`src/rtl/fir_out_conditioner.sv`:
```
// FIR output conditioner: decimate, round-half-up scale, saturate, then buffer
// results in a show-ahead FIFO behind a ready/valid interface with drop accounting.
module fir_out_conditioner #(
  parameter int unsigned INPUT_WIDTH    = 26,
  parameter int unsigned OUTPUT_WIDTH   = 16,
  parameter int unsigned SHIFT          = 10,
  parameter int unsigned DECIM          = 1,
  parameter int unsigned FIFO_DEPTH     = 4,
  parameter int unsigned DROP_CNT_WIDTH = 16
) (
  input  logic                      clk,
  input  logic                      rst,
  input  logic                      valid_in,
  input  logic [INPUT_WIDTH-1:0]    din,
  output logic                      valid_out,
  input  logic                      ready_out,
  output logic [OUTPUT_WIDTH-1:0]   dout,
  input  logic                      clr_flags,
  output logic                      sat_flag,
  output logic                      ovf_flag,
  output logic [DROP_CNT_WIDTH-1:0] drop_cnt
);

  localparam int unsigned PHASE_W = (DECIM > 1) ? $clog2(DECIM) : 1;
  localparam int unsigned PTR_W   = $clog2(FIFO_DEPTH);
  localparam int unsigned CNT_W   = PTR_W + 1;
  localparam int unsigned SUM_W   = INPUT_WIDTH + 1;
  localparam int unsigned EXT_W   = (SUM_W > OUTPUT_WIDTH) ? SUM_W : OUTPUT_WIDTH;

  localparam logic [SUM_W-1:0] RND_HALF = {{INPUT_WIDTH{1'b0}}, 1'b1} << (SHIFT - 1);
  localparam logic signed [EXT_W-1:0] SAT_MAX =
    {{(EXT_W - OUTPUT_WIDTH + 1){1'b0}}, {(OUTPUT_WIDTH - 1){1'b1}}};
  localparam logic signed [EXT_W-1:0] SAT_MIN =
    {{(EXT_W - OUTPUT_WIDTH + 1){1'b1}}, {(OUTPUT_WIDTH - 1){1'b0}}};
  localparam logic [OUTPUT_WIDTH-1:0] OUT_MAX = {1'b0, {(OUTPUT_WIDTH - 1){1'b1}}};
  localparam logic [OUTPUT_WIDTH-1:0] OUT_MIN = {1'b1, {(OUTPUT_WIDTH - 1){1'b0}}};

  logic [PHASE_W-1:0]        phase_q, phase_d;
  logic                      stg_valid_q, stg_valid_d;
  logic [OUTPUT_WIDTH-1:0]   stg_data_q, stg_data_d;
  logic                      stg_sat_q, stg_sat_d;
  logic [PTR_W-1:0]          rd_ptr_q, rd_ptr_d;
  logic [PTR_W-1:0]          wr_ptr_q, wr_ptr_d;
  logic [CNT_W-1:0]          count_q, count_d;
  logic                      valid_out_d;
  logic [OUTPUT_WIDTH-1:0]   dout_d;
  logic                      sat_flag_d;
  logic                      ovf_flag_d;
  logic [DROP_CNT_WIDTH-1:0] drop_cnt_d;
  logic [OUTPUT_WIDTH-1:0]   mem [FIFO_DEPTH];

  logic signed [SUM_W-1:0]   sum_c;
  logic signed [SUM_W-1:0]   shifted_c;
  logic signed [EXT_W-1:0]   ext_c;
  logic [OUTPUT_WIDTH-1:0]   rnd_val_c;
  logic                      rnd_sat_c;
  logic                      keep_c, pop_c, full_c, push_c, drop_c;
  logic [OUTPUT_WIDTH-1:0]   head_c;

  // Round half toward +inf, then clamp into the output range.
  always_comb begin
    sum_c     = $signed({din[INPUT_WIDTH-1], din}) + $signed(RND_HALF);
    shifted_c = sum_c >>> SHIFT;
    ext_c     = EXT_W'(shifted_c);
    rnd_val_c = OUTPUT_WIDTH'(ext_c);
    rnd_sat_c = 1'b0;
    if (ext_c > SAT_MAX) begin
      rnd_val_c = OUT_MAX;
      rnd_sat_c = 1'b1;
    end else if (ext_c < SAT_MIN) begin
      rnd_val_c = OUT_MIN;
      rnd_sat_c = 1'b1;
    end
  end

  // Next-state logic for decimator, stage register, FIFO and flags.
  always_comb begin
    phase_d     = phase_q;
    stg_valid_d = 1'b0;
    stg_data_d  = rnd_val_c;
    stg_sat_d   = rnd_sat_c;
    rd_ptr_d    = rd_ptr_q;
    wr_ptr_d    = wr_ptr_q;
    count_d     = count_q;
    dout_d      = dout;
    sat_flag_d  = sat_flag;
    ovf_flag_d  = ovf_flag;
    drop_cnt_d  = drop_cnt;
    head_c      = mem[rd_ptr_q];

    keep_c = valid_in && (phase_q == '0);
    if (valid_in) begin
      phase_d = (phase_q == PHASE_W'(DECIM - 1)) ? '0 : phase_q + PHASE_W'(1);
    end
    stg_valid_d = keep_c;

    pop_c  = valid_out && ready_out;
    full_c = (count_q == CNT_W'(FIFO_DEPTH));
    push_c = stg_valid_q && (!full_c || pop_c);
    drop_c = stg_valid_q && full_c && !pop_c;

    if (push_c) wr_ptr_d = wr_ptr_q + PTR_W'(1);
    if (pop_c)  rd_ptr_d = rd_ptr_q + PTR_W'(1);
    case ({push_c, pop_c})
      2'b10:   count_d = count_q + CNT_W'(1);
      2'b01:   count_d = count_q - CNT_W'(1);
      default: count_d = count_q;
    endcase

    // New head may be the entry being written this edge.
    if (push_c && (rd_ptr_d == wr_ptr_q)) head_c = stg_data_q;
    else                                  head_c = mem[rd_ptr_d];
    valid_out_d = (count_d != '0);
    if (valid_out_d) dout_d = head_c;

    if (clr_flags) begin
      sat_flag_d = 1'b0;
      ovf_flag_d = 1'b0;
      drop_cnt_d = '0;
    end
    if (push_c && stg_sat_q) sat_flag_d = 1'b1;
    if (drop_c) begin
      ovf_flag_d = 1'b1;
      if (drop_cnt_d != '1) drop_cnt_d = drop_cnt_d + DROP_CNT_WIDTH'(1);
    end
  end

  always_ff @(posedge clk) begin
    if (!rst) begin
      phase_q     <= '0;
      stg_valid_q <= 1'b0;
      stg_data_q  <= '0;
      stg_sat_q   <= 1'b0;
      rd_ptr_q    <= '0;
      wr_ptr_q    <= '0;
      count_q     <= '0;
      valid_out   <= 1'b0;
      dout        <= '0;
      sat_flag    <= 1'b0;
      ovf_flag    <= 1'b0;
      drop_cnt    <= '0;
    end else begin
      phase_q     <= phase_d;
      stg_valid_q <= stg_valid_d;
      stg_data_q  <= stg_data_d;
      stg_sat_q   <= stg_sat_d;
      rd_ptr_q    <= rd_ptr_d;
      wr_ptr_q    <= wr_ptr_d;
      count_q     <= count_d;
      valid_out   <= valid_out_d;
      dout        <= dout_d;
      sat_flag    <= sat_flag_d;
      ovf_flag    <= ovf_flag_d;
      drop_cnt    <= drop_cnt_d;
    end
  end

  // FIFO storage needs no reset; occupancy is tracked by count_q.
  always_ff @(posedge clk) begin
    if (rst && push_c) mem[wr_ptr_q] <= stg_data_q;
  end

endmodule
```
`config.mk`:
```
export PLATFORM = ihp-sg13g2
export DESIGN_NAME = fir_out_conditioner
export DESIGN_NICKNAME = d
export VERILOG_FILES = /design/src/rtl/fir_out_conditioner.sv
export SDC_FILE = /design/constraint.sdc
export NUM_CORES = 1
export LEC_CHECK = 0
export BUFFER_PORTS_ARGS = -buffer_cell sg13g2_buf_2
export CORE_MARGIN = 24
export CORE_UTILIZATION = 31
export CTS_CLUSTER_DIAMETER = 200
export DETAILED_ROUTE_END_ITERATION = 10
export PLACE_DENSITY = 0.47
export REMOVE_ABC_BUFFERS = 1
export SYNTH_ARGS = -nofsm -noshare
export SYNTH_HDL_FRONTEND = slang
export SYNTH_SLANG_ARGS = --single-unit
```
`constraint.sdc`:
```
create_clock -name clk -period 1.6 [get_ports clk]
set_clock_uncertainty 0.1 [all_clocks]
set_input_delay 0.16 -clock clk [delete_from_list [all_inputs] [get_ports clk]]
set_output_delay 0.16 -clock clk [all_outputs]
set_load 0.02 [all_outputs]
```
==> results.rst, run 1 <==
.. list-table::
   :header-rows: 1

   * - Metric
     - Value
   * - Drt first pass iters
     - 4
   * - Unique cell type count in the Yosys netlist
     - 32
   * - Count of pins on the block boundary
     - 66
   * - Measured slew at the worst slew-check pin
     - 0.4993 ns
   * - Failing checks
     - max-fanout violations
   * - Power per cell area
     - 652.1 mW/mm^2
   * - Delay of the slowest cell on the worst path
     - 0.20 ns
   * - Die span in x
     - 245.5 um
   * - Share of the clock period used by the worst path after layout
     - 0.9382
   * - Kind of start point of the critical path
     - flip-flop
   * - CTS buffer count
     - 49
   * - Share of post-route cells with drive strength above 1
     - 0.1748
   * - Relative max-transition margin
     - 0.8009
   * - Number of setup violations in the final report
     - 0
   * - Data arrival time at the worst-slack endpoint
     - 1.64 ns
   * - Pins Over Slew Limit
     - 0
   * - Total global routing track utilization
     - 0.05315
   * - Cell-by-cell trace of the critical path
     - nand2_2, buf_1, nand3_1, and3_1, nand2_1, nor2_1, buf_2, buf_8, mux2_1
   * - Capturing element type of the critical path
     - flip-flop
   * - Relative contribution of the clock network to total power
     - 0.404
   * - Flops & latches, synth
     - 124
   * - Post-detailed-routing wire length
     - 24050 um
   * - Count of vias placed by the detailed router
     - 4856
   * - Number of clock sinks
     - 124
   * - Clock slew at the register clock pins of the worst setup and hold paths
     - 0.02 ns
   * - PortBufs
     - 56
   * - Max-Cap Viols
     - 0
   * - Antenna-violating nets left
     - 0
   * - Number of well taps
     - 0
   * - CP max stage cell
     - sg13g2_dfrbpq_2
   * - Placeable core region
     - 0.03803 mm^2
   * - Peak clock frequency supported by timing
     - 666.2 MHz
   * - Metal3 wire len
     - 11280 um
   * - Overflow after GRT
     - 0
   * - Antenna cells
     - 0
   * - Clock tree from TritonCTS
     - done
   * - Yosys warns
     - 1
   * - Sequential-to-total area share from yosys stat
     - 0.5026
   * - Layout overhead on the synthesized area
     - 30.27%
   * - Die height
     - 245.5 um
   * - Placer congestion estimate
     - 0.4959
   * - Std cell rows
     - 51
   * - Floorplan die area
     - 0.06025 mm^2
   * - Part of the power in registers
     - 0.473
   * - Clock insertion delay at the later pin of the skew report
     - 0.36 ns
   * - Max Buffers Root-to-Sink
     - 3
   * - Amount of wire on Metal4 after detailed routing
     - 155 um
   * - Leakage power total
     - 1496 nW
   * - Number of antenna violations at the first check in global routing
     - 0
   * - Synthesized cell area
     - 0.01209 mm^2
   * - Detailed-route DRC error count
     - 0
   * - Largest vdd supply drop
     - 0.01320 V
   * - Post-Synthesis Mean Instance Area
     - 20.95 um^2
   * - Metal2 Wirelength
     - 12600 um
   * - Global-route wire length before repair
     - 36810 um
   * - Fraction of power spent switching nets
     - 0.1809
   * - Sw Pwr
     - 1.857 mW
   * - Type of the most critical hold path
     - input port to flip-flop
   * - Final core utilization
     - 0.4140
   * - Drt wl/cell
     - 28.03 um
   * - Pint
     - 8.408 mW
   * - Run status
     - finished, violations left
   * - Detail Placement HPWL
     - 17850 um
   * - H-tree level count
     - 5
   * - Number of nets at the end of the flow
     - 887
   * - Synthesized instance count
     - 577
   * - Iteration-0 DRC Markers
     - 186
   * - Largest net degree at the start of global routing
     - 17
   * - Starting density of the core
     - 0.3178
   * - Proportion of power drawn by combinational gates
     - 0.122
   * - Data required time at the worst endpoint
     - 1.74 ns
   * - Minimum period implied by the final worst setup slack
     - 1.501 ns
   * - Placed instance count
     - 775
   * - Final hold vios
     - 0
   * - Max-fanout violation count
     - 1
   * - Final std cells w/o fill
     - 858
   * - Path type of the worst setup path
     - flip-flop to flip-flop
   * - Vias per inst
     - 5.660
   * - Vias in the first global route
     - 5299
   * - Worst-path maximum fanout
     - 7
   * - Clk Tree Root Cell
     - sg13g2_buf_8
## synthesized netlist by cell type
cell             number  area, um^2
sg13g2_and4_1         7       101.6
sg13g2_a22oi_1        5       54.24
sg13g2_buf_8          3       70.76
sg13g2_tiehi          1       7.258
sg13g2_nand2_2        1       10.89
sg13g2_nor2b_1        6       54.43
sg13g2_nand4_1        5       54.43
sg13g2_mux2_1       130        2359
sg13g2_a221oi_1       2       29.03
sg13g2_buf_2         16       145.2
sg13g2_a21oi_1       13       117.9
sg13g2_nand2b_1       2       18.14
sg13g2_nor2_1        21       152.4
sg13g2_or2_1          2       18.14
sg13g2_nor3_1        15       136.1
sg13g2_nand3b_1      17       215.9
sg13g2_and2_1        14       127.0
sg13g2_a21o_1        17       215.9
sg13g2_or2_2          1       10.89
sg13g2_inv_1         28       152.4
sg13g2_nor4_1         1       10.89
sg13g2_nor4_2         1       21.77
sg13g2_and3_1        11       139.7
sg13g2_o21ai_1       29       263.1
sg13g2_nand2_1       15       108.9
sg13g2_dfrbpq_1     124        6075
sg13g2_xor2_1         7       101.6
sg13g2_xnor2_1       17       246.8
sg13g2_a21oi_2       10       145.2
sg13g2_nand3_1       12       108.9
sg13g2_mux4_1        16       609.6
sg13g2_buf_1         28       203.2
## critical path: cells and delay by family (launching register included)
| family | cells | cell delay (ns) |
|---|---|---|
| flops | 1 | 0.20 |
| buf+inv | 3 | 0.39 |
| mux | 1 | 0.16 |
| simple gates | 5 | 0.52 |
## cell families (layout without fill, tap and decap cells)
group,Yosys count,after routing,synth area share
AO/OA/AOI/OAI,76,76,0.06829
other,1,124,0.0006005
buffers and inverters,75,233,0.04729
XOR/XNOR,24,24,0.02882
multiplexers,146,146,0.2456
flip-flops,124,124,0.5026
AND/OR/NAND/NOR,131,131,0.1067
## stage by stage
stage | area (um^2) | setup TNS, ns | hold slack, ns | power, mW | worst slack, ns
2_1_floorplan | 12560 | -137.04 | 0.1465 | 5.751 | -1.702
3_3_place_gp | 13710 | -1.150 | 0.2077 | 6.072 | -0.06744
3_5_place_dp | 13710 | -1.358 | 0.2142 | 6.097 | -0.06394
4_1_cts | 15700 | 0 | 0.006627 | 10.34 | 0.002195
5_1_grt | 15740 | -0.003536 | 0.02529 | 10.65 | -0.003536
6_report | 15740 | 0 | 0.03161 | 10.27 | 0.09895
## power by group through the flow
stage / clock network [mW] / logic (mW) / registers, mW
after floorplan: 0 / 0.858 / 4.89
after global placement: 0 / 1.19 / 4.88
after detailed placement: 0 / 1.20 / 4.89
after CTS: 4.21 / 1.26 / 4.86
after global routing: 4.38 / 1.37 / 4.90
final: 4.15 / 1.25 / 4.86
## registers in the layout, indices dropped and copies added (netlist names)
signal	flops
wr_ptr_q	2
stg_sat_q	1
mem	64
stg_valid_q	1
valid_out	1
sat_flag	1
ovf_flag	1
count_q	3
rd_ptr_q	2
dout	16
stg_data_q	16
drop_cnt	16
## layout make-up
type,instances,area [um^2]
sequential,124,6076
inverter,28,152.4
clock inverter,4,21.77
timing repair buffer,152,1633
multi-input combinational,377,5456
fill,2312,22290
clock buffer,49,1504
tie,124,899.9
## timing repair
item,4_1_cts,5_1_grt
gates resized for setup,5,8
setup endpoints to repair,36,78
hold buffers,26,0
endpoints found under the hold margin,25,0
setup buffers,2,2
pin swaps,1,4
## path summary, 6_finish.rpt
path / slack [ns] / start / to / cells past startpoint
max reg2reg: 0.1 / valid_out / mem[3][5] / 9
max: 0.1 / valid_out / mem[3][5] / 9
min reg2reg: 0.23 / ovf_flag / ovf_flag / 2
min: 0.03 / din[13] / stg_data_q[5] / 4
## placed cells by master (no fill, tap or decap), drive strengths merged
cell type / count
dlygate4sd3: 26
nand2b: 2
nand2: 16
nor4: 2
xnor2: 17
or2: 3
and4: 7
and2: 14
xor2: 7
o21ai: 29
buf: 175
mux4: 16
mux2: 130
a21oi: 23
nor3: 15
a221oi: 2
a22oi: 5
nand4: 5
nand3b: 17
dfrbpq: 124
and3: 11
nand3: 12
inv: 32
nor2: 21
nor2b: 6
tiehi: 124
a21o: 17
## metal layers
metal	share of wire	global-route usage	vias to the layer above
Metal5	0.00058	0	-
Metal4	0.0064	0	2
Metal3	0.47	0.09307	46
Metal2	0.52	0.1222	2198
Metal1	-	-	2610
Power figures use the tool's default switching activity.
==> run 2, diff against run 1 <==
Settings changed: CELL_PAD_IN_SITES_DETAIL_PLACEMENT from default to 1, CELL_PAD_IN_SITES_GLOBAL_PLACEMENT from default to 1, HOLD_SLACK_MARGIN from default to 0.05, PLACE_DENSITY 0.47 to 0.54.
==> run 2 against run 1 <==
- the flow still finishes with violations (max-fanout violations)
- register-to-register slack better by 0.03 ns
- die area unchanged
- via count up 0.39%
- non-clock buffer count is 5 higher
- critical path depth up 2
- count of clock-buffer cells in the layout did not move
- maximum frequency fell by 1.5%
- final area grew 0.63%
- first-iteration DRC count down 2.7%
- flip-flop and latch count stayed put
- total power rose by 0.47%
- critical path type is now input port to flip-flop
- largest power group unchanged
==> results.rst, run 2 (synthesized netlist as in run 1, its figures left out) <==
.. list-table::
   :header-rows: 1

   * - Metric
     - Value
   * - Data arrival time at the worst-slack endpoint
     - 1.66 ns
   * - Clock insertion delay at the later pin of the skew report
     - 0.37 ns
   * - Post-detailed-routing wire length
     - 25300 um
   * - Fill count
     - 2520
   * - Count of vias placed by the detailed router
     - 4875
   * - Reg-to-reg critical path startpoint
     - valid_out
   * - Max Buffers Root-to-Sink
     - 3
   * - Share of the clock period used by the worst path after layout
     - 0.9521
   * - Global-route wire length before repair
     - 39070 um
   * - Placeable core region
     - 0.03803 mm^2
   * - Count of pins on the block boundary
     - 66
   * - Leakage power total
     - 1425 nW
   * - Std cell rows
     - 51
   * - Max-fanout violation count
     - 1
   * - Data required time at the worst endpoint
     - 1.73 ns
   * - Minimum period implied by the final worst setup slack
     - 1.523 ns
   * - Starting density of the core
     - 0.3178
   * - Worst-path maximum fanout
     - 8
   * - Total negative slack for setup checks
     - 0 ns
   * - Layout overhead on the synthesized area
     - 31.09%
   * - Drt first pass iters
     - 4
   * - Floorplan die area
     - 0.06025 mm^2
   * - Hold Path End
     - stg_data_q[1]
   * - Placer congestion estimate
     - 0.4949
   * - Share of post-route cells with drive strength above 1
     - 0.1761
   * - Run status
     - finished, violations left
   * - Capturing element type of the critical path
     - flip-flop
   * - Die span in x
     - 245.5 um
   * - Antenna-violating nets left
     - 0
   * - Clock tree from TritonCTS
     - done
   * - Type of the most critical hold path
     - input port to flip-flop
   * - Setup repair after global routing missed its margin
     - yes
   * - Measured slew at the worst slew-check pin
     - 0.4156 ns
   * - Kind of start point of the critical path
     - input port
   * - Antenna cells
     - 0
   * - Number of antenna violations at the first check in global routing
     - 0
   * - Vias in the first global route
     - 5378
   * - Pins Over Slew Limit
     - 0
   * - Clk Tree Root Cell
     - sg13g2_buf_8
   * - PortBufs
     - 56
   * - CTS buffer count
     - 49
   * - Worst reg2reg setup slack
     - 0.13 ns
   * - Number of well taps
     - 0
   * - Commonest cells after routing, fill and taps aside
     - sg13g2_mux2_1 (130), sg13g2_dfrbpq_1 (124), sg13g2_tiehi (124)
   * - Commonest non-fill, non-tap cell in the layout
     - sg13g2_mux2_1
   * - Clock slew at the register clock pins of the worst setup and hold paths
     - 0.02 ns
   * - Worst hold path stage count
     - 4
   * - Hold slack
     - 0.09252 ns
   * - Final hold vios
     - 0
   * - Total global routing track utilization
     - 0.05637
   * - Drt wl/cell
     - 29.31 um
   * - Path type of the worst setup path
     - input port to flip-flop
   * - Peak clock frequency supported by timing
     - 656.5 MHz
   * - Iteration-0 DRC Markers
     - 181
   * - Worst r2r path cells
     - 6
   * - Failing checks
     - max-fanout violations
   * - Critical R2R Capture
     - dout[0]
   * - Max-Cap Viols
     - 0
   * - Die height
     - 245.5 um
   * - Hold path start
     - din[10]
   * - Register containing the most flip-flops in the final layout
     - mem
   * - Detail Placement HPWL
     - 18670 um
   * - Vias per inst
     - 5.649
   * - Power per cell area
     - 651.1 mW/mm^2
   * - Largest net degree at the start of global routing
     - 17
   * - Number of clock sinks
     - 124
   * - Overflow after GRT
     - 0
   * - Critical Path Source
     - ready_out
   * - Relative max-transition margin
     - 0.8343
   * - Number of nets at the end of the flow
     - 892
   * - Detailed-route DRC error count
     - 0
   * - Number of setup violations in the final report
     - 0
   * - Max reg flops
     - 64
   * - Largest vdd supply drop
     - 0.004911 V
   * - H-tree level count
     - 5
## run 2: changes by cell type in the layout (fill, tap and decap cells not counted), sizes merged
cell / before / now
dlygate4sd3: 26 / 32
buf: 175 / 174
## run 2: layout make-up
type	instances	area [um^2]	area share
clock inverter	4	21.77	0.001374
sequential	124	6075	0.3834
timing repair buffer	157	1735	0.1095
multi-input combinational	377	5456	0.3444
tie	124	899.9	0.05680
inverter	28	152.4	0.009620
clock buffer	49	1504	0.09494
## run 2: worst max-delay path: stages
cell and delay (ns):
sg13g2_dlygate4sd3_1 0.38, sg13g2_buf_2 0.09, sg13g2_nand2_1 0.05, sg13g2_buf_2 0.12
sg13g2_and4_2 0.22, sg13g2_buf_4 0.13, sg13g2_nand3_1 0.16, sg13g2_buf_1 0.11
sg13g2_nor2_1 0.07, sg13g2_xnor2_1 0.08, sg13g2_o21ai_1 0.09
## run 2: metrics by stage
stage / util / instances / cell area, um^2 / power [mW] / setup WS (ns)
after floorplan: - / 653 / 12560 / 5.751 / -1.702
after global placement: 0.3605 / 774 / 13710 / 6.092 / 0.003974
after detailed placement: 0.3605 / 774 / 13710 / 6.128 / -0.002567
after CTS: 0.4143 / 859 / 15760 / 10.40 / 0.01067
after global routing: 0.4166 / 863 / 15840 / 10.71 / -0.008703
final: 0.4166 / 863 / 15840 / 10.32 / 0.07670
## run 2: how the worst max path moves through the flow
stage | endpoint | slack, ns | cells past startpoint
2_1_floorplan | dout[0] | -1.70 | 6
3_3_place_gp | stg_data_q[14] | 0.004 | 8
3_5_place_dp | stg_sat_q | -0.003 | 6
4_1_cts | drop_cnt[6] | 0.01 | 10
5_1_grt | mem[3][0] | -0.009 | 8
6_report | drop_cnt[5] | 0.08 | 11
## run 2: what timing repair did
action	in CTS	in global routing
hold endpoints to repair	26	0
endpoints found under the setup margin	0	45
hold buffers	32	0
setup buffers	0	4
gates resized for setup	0	12
## run 2: routing by layer
| metal | track usage | vias to the layer above | wire (um) |
|---|---|---|---|
| Metal2 | 0.1393 | 2208 | 13740 |
| Metal3 | 0.09111 | 43 | 11220 |
| Metal5 | 0 | - | 3 |
| Metal1 | - | 2622 | - |
| Metal4 | 0 | 2 | 341 |
## run 2: power breakdown
| part | switching (mW) | total, mW | internal (mW) |
|---|---|---|---|
| sequential | 0.189 | 4.87 | 4.68 |
| clock | 1.20 | 4.17 | 2.97 |
| combinational | 0.496 | 1.28 | 0.781 |
==> run 3, diff against run 2 <==
Settings changed: CTS_BUF_LIST from default to sg13g2_buf_4.
==> run 3 against run 2 <==
- the flow still finishes with violations (max-fanout violations)
- flip-flop and latch count unchanged
- final cell count is 0.12% higher
- count of clock-buffer cells in the layout unchanged
- final area decreased by 4.9%
- sequential power hardly changed
==> results.rst, run 3 (synthesized netlist as in run 1, its figures left out) <==
.. list-table::
   :header-rows: 1

   * - Metric
     - Value
   * - Clock insertion delay at the later pin of the skew report
     - 0.39 ns
   * - Relative contribution of the clock network to total power
     - 0.246
   * - Kind of start point of the critical path
     - input port
   * - Antenna cells
     - 0
   * - Detailed-route DRC error count
     - 0
   * - CP max stage cell
     - sg13g2_dlygate4sd3_1
   * - Leakage power total
     - 1447 nW
   * - Number of antenna violations at the first check in global routing
     - 0
   * - Total global routing track utilization
     - 0.05569
   * - Max-fanout violation count
     - 1
   * - Placed instance count
     - 774
   * - Clk Tree Root Cell
     - sg13g2_buf_4
   * - Register containing the most flip-flops in the final layout
     - mem
   * - Number of well taps
     - 0
   * - PortBufs
     - 56
   * - Die height
     - 245.5 um
   * - Failing checks
     - max-fanout violations
   * - Commonest cells after routing, fill and taps aside
     - sg13g2_mux2_1 (130), sg13g2_dfrbpq_1 (124), sg13g2_tiehi (124)
   * - Std cell rows
     - 51
   * - Pins Over Slew Limit
     - 0
   * - Max-Cap Viols
     - 0
   * - Placed Area
     - 0.01371 mm^2
   * - Worst-path maximum fanout
     - 8
   * - Summed area of non-filler cells in the final layout
     - 0.01507 mm^2
   * - Delay of the slowest cell on the worst path
     - 0.37 ns
   * - Iteration-0 DRC Markers
     - 166
   * - Count of vias placed by the detailed router
     - 4871
   * - Relative max-transition margin
     - 0.8279
   * - Final hold vios
     - 0
   * - Die span in x
     - 245.5 um
   * - Final std cells w/o fill
     - 864
   * - Cell-by-cell trace of the critical path
     - dlygate4sd3_1, buf_2, nand2_1, buf_2, and4_1, buf_4, nand3_1, buf_1, nor2_1, xnor2_1, o21ai_1
   * - Vias in the first global route
     - 5390
   * - CTS buffer count
     - 49
   * - Largest net degree at the start of global routing
     - 17
   * - Path type of the worst setup path
     - input port to flip-flop
   * - Clock tree from TritonCTS
     - done
   * - Data required time at the worst endpoint
     - 1.75 ns
   * - Placeable core region
     - 0.03803 mm^2
   * - Max reg flops
     - 64
   * - GRT Metal2 Usage
     - 0.1349
   * - Floorplan die area
     - 0.06025 mm^2
   * - Final Total Pwr
     - 8.132 mW
   * - Detail Placement HPWL
     - 18670 um
   * - H-tree level count
     - 5
   * - Minimum period implied by the final worst setup slack
     - 1.515 ns
   * - GRT Metal3 Usage
     - 0.09217
   * - Fraction of power spent switching nets
     - 0.1922
   * - Pint
     - 6.568 mW
   * - Capturing element type of the critical path
     - flip-flop
   * - Most common cell type on the critical path
     - sg13g2_buf_2
   * - Antenna-violating nets left
     - 0
   * - Global-route wire length before repair
     - 38790 um
   * - Type of the most critical hold path
     - input port to flip-flop
   * - Share of the clock period used by the worst path after layout
     - 0.9468
   * - CP delay by family, top
     - buffers and inverters
   * - Commonest non-fill, non-tap cell in the layout
     - sg13g2_mux2_1
   * - Clock slew at the register clock pins of the worst setup and hold paths
     - 0.04 ns
   * - Proportion of power drawn by combinational gates
     - 0.157
   * - Drt wl/cell
     - 29.28 um
   * - Count of pins on the block boundary
     - 66
   * - Number of clock sinks
     - 124
   * - Global Route Metal4 Usage
     - 0
   * - Overflow after GRT
     - 0
   * - Highest-utilization routing layer at the global route stage
     - Metal2
   * - Peak clock frequency supported by timing
     - 660.1 MHz
   * - Drt first pass iters
     - 4
   * - Part of the power in registers
     - 0.597
   * - Number of nets at the end of the flow
     - 893
   * - Worst reg2reg setup slack
     - 0.12 ns
   * - Layout overhead on the synthesized area
     - 24.67%
   * - Placer congestion estimate
     - 0.4949
   * - Vias per inst
     - 5.638
   * - Max Buffers Root-to-Sink
     - 3
   * - Data arrival time at the worst-slack endpoint
     - 1.67 ns
   * - Starting density of the core
     - 0.3178
   * - Number of setup violations in the final report
     - 0
   * - Post-detailed-routing wire length
     - 25300 um
   * - Sw Pwr
     - 1.563 mW
   * - Share of post-route cells with drive strength above 1
     - 0.1748
   * - Power per cell area
     - 539.7 mW/mm^2
   * - Run status
     - finished, violations left
   * - Worst path buffer plus inverter count
     - 5
   * - Largest vdd supply drop
     - 0.007334 V
   * - Measured slew at the worst slew-check pin
     - 0.4315 ns
   * - Setup repair after global routing missed its margin
     - yes
[run 3: layer usage]
layer   routed length [um]  up-vias
Metal1                   -     2621
Metal2               13910     2217
Metal3               11250       31
Metal4                 131        2
Metal5                   2        -
[run 3: area by class of cell]
cell class | count | area, um^2
clock buffer | 49 | 711.2
multi-input combinational | 377 | 5458
fill | 2567 | 22960
tie | 124 | 899.9
sequential | 124 | 6075
timing repair buffer | 158 | 1749
inverter | 28 | 152.4
clock inverter | 4 | 21.77
[run 3: tightest hold or removal path, cell delays in order]
cell,delay (ns)
sg13g2_buf_2,0.06
sg13g2_nand4_1,0.06
sg13g2_buf_1,0.10
sg13g2_xnor2_1,0.10
sg13g2_a21oi_2,0.06
[run 3: metrics by stage]
stage	setup slack [ns]	TNS, ns	hold slack [ns]	utilization
CTS	0.02915	0	0.05497	0.3939
global route	-0.01412	-0.02155	0.08342	0.3962
detailed placement	-0.002567	-0.002567	0.2030	0.3605
global placement	0.003974	0	0.1929	0.3605
finish	0.08510	0	0.09263	0.3962
floorplan	-1.702	-137.04	0.1465	-
[run 3: path summary, 6_finish.rpt]
path | from | to | cells past startpoint
worst min register to register | ovf_flag | ovf_flag | 2
worst min-delay path | din[12] | stg_data_q[3] | 5
worst max-delay path | ready_out | drop_cnt[5] | 11
worst max register to register | valid_out | drop_cnt[5] | 9
[run 3: power by group through the flow]
stage / sequential, mW / clock [mW] / combinational, mW
after CTS: 4.86 / 2.07 / 1.28
after floorplan: 4.89 / 0 / 0.858
final: 4.85 / 2.00 / 1.28
after global placement: 4.89 / 0 / 1.21
after detailed placement: 4.91 / 0 / 1.22
after global routing: 4.89 / 2.22 / 1.39
[run 3: timing repair]
action | CTS | global route
gates resized for setup | 0 | 11
hold buffers | 33 | 0
setup buffers | 0 | 4
endpoints found under the hold margin | 29 | 0
endpoints found under the setup margin | 0 | 38
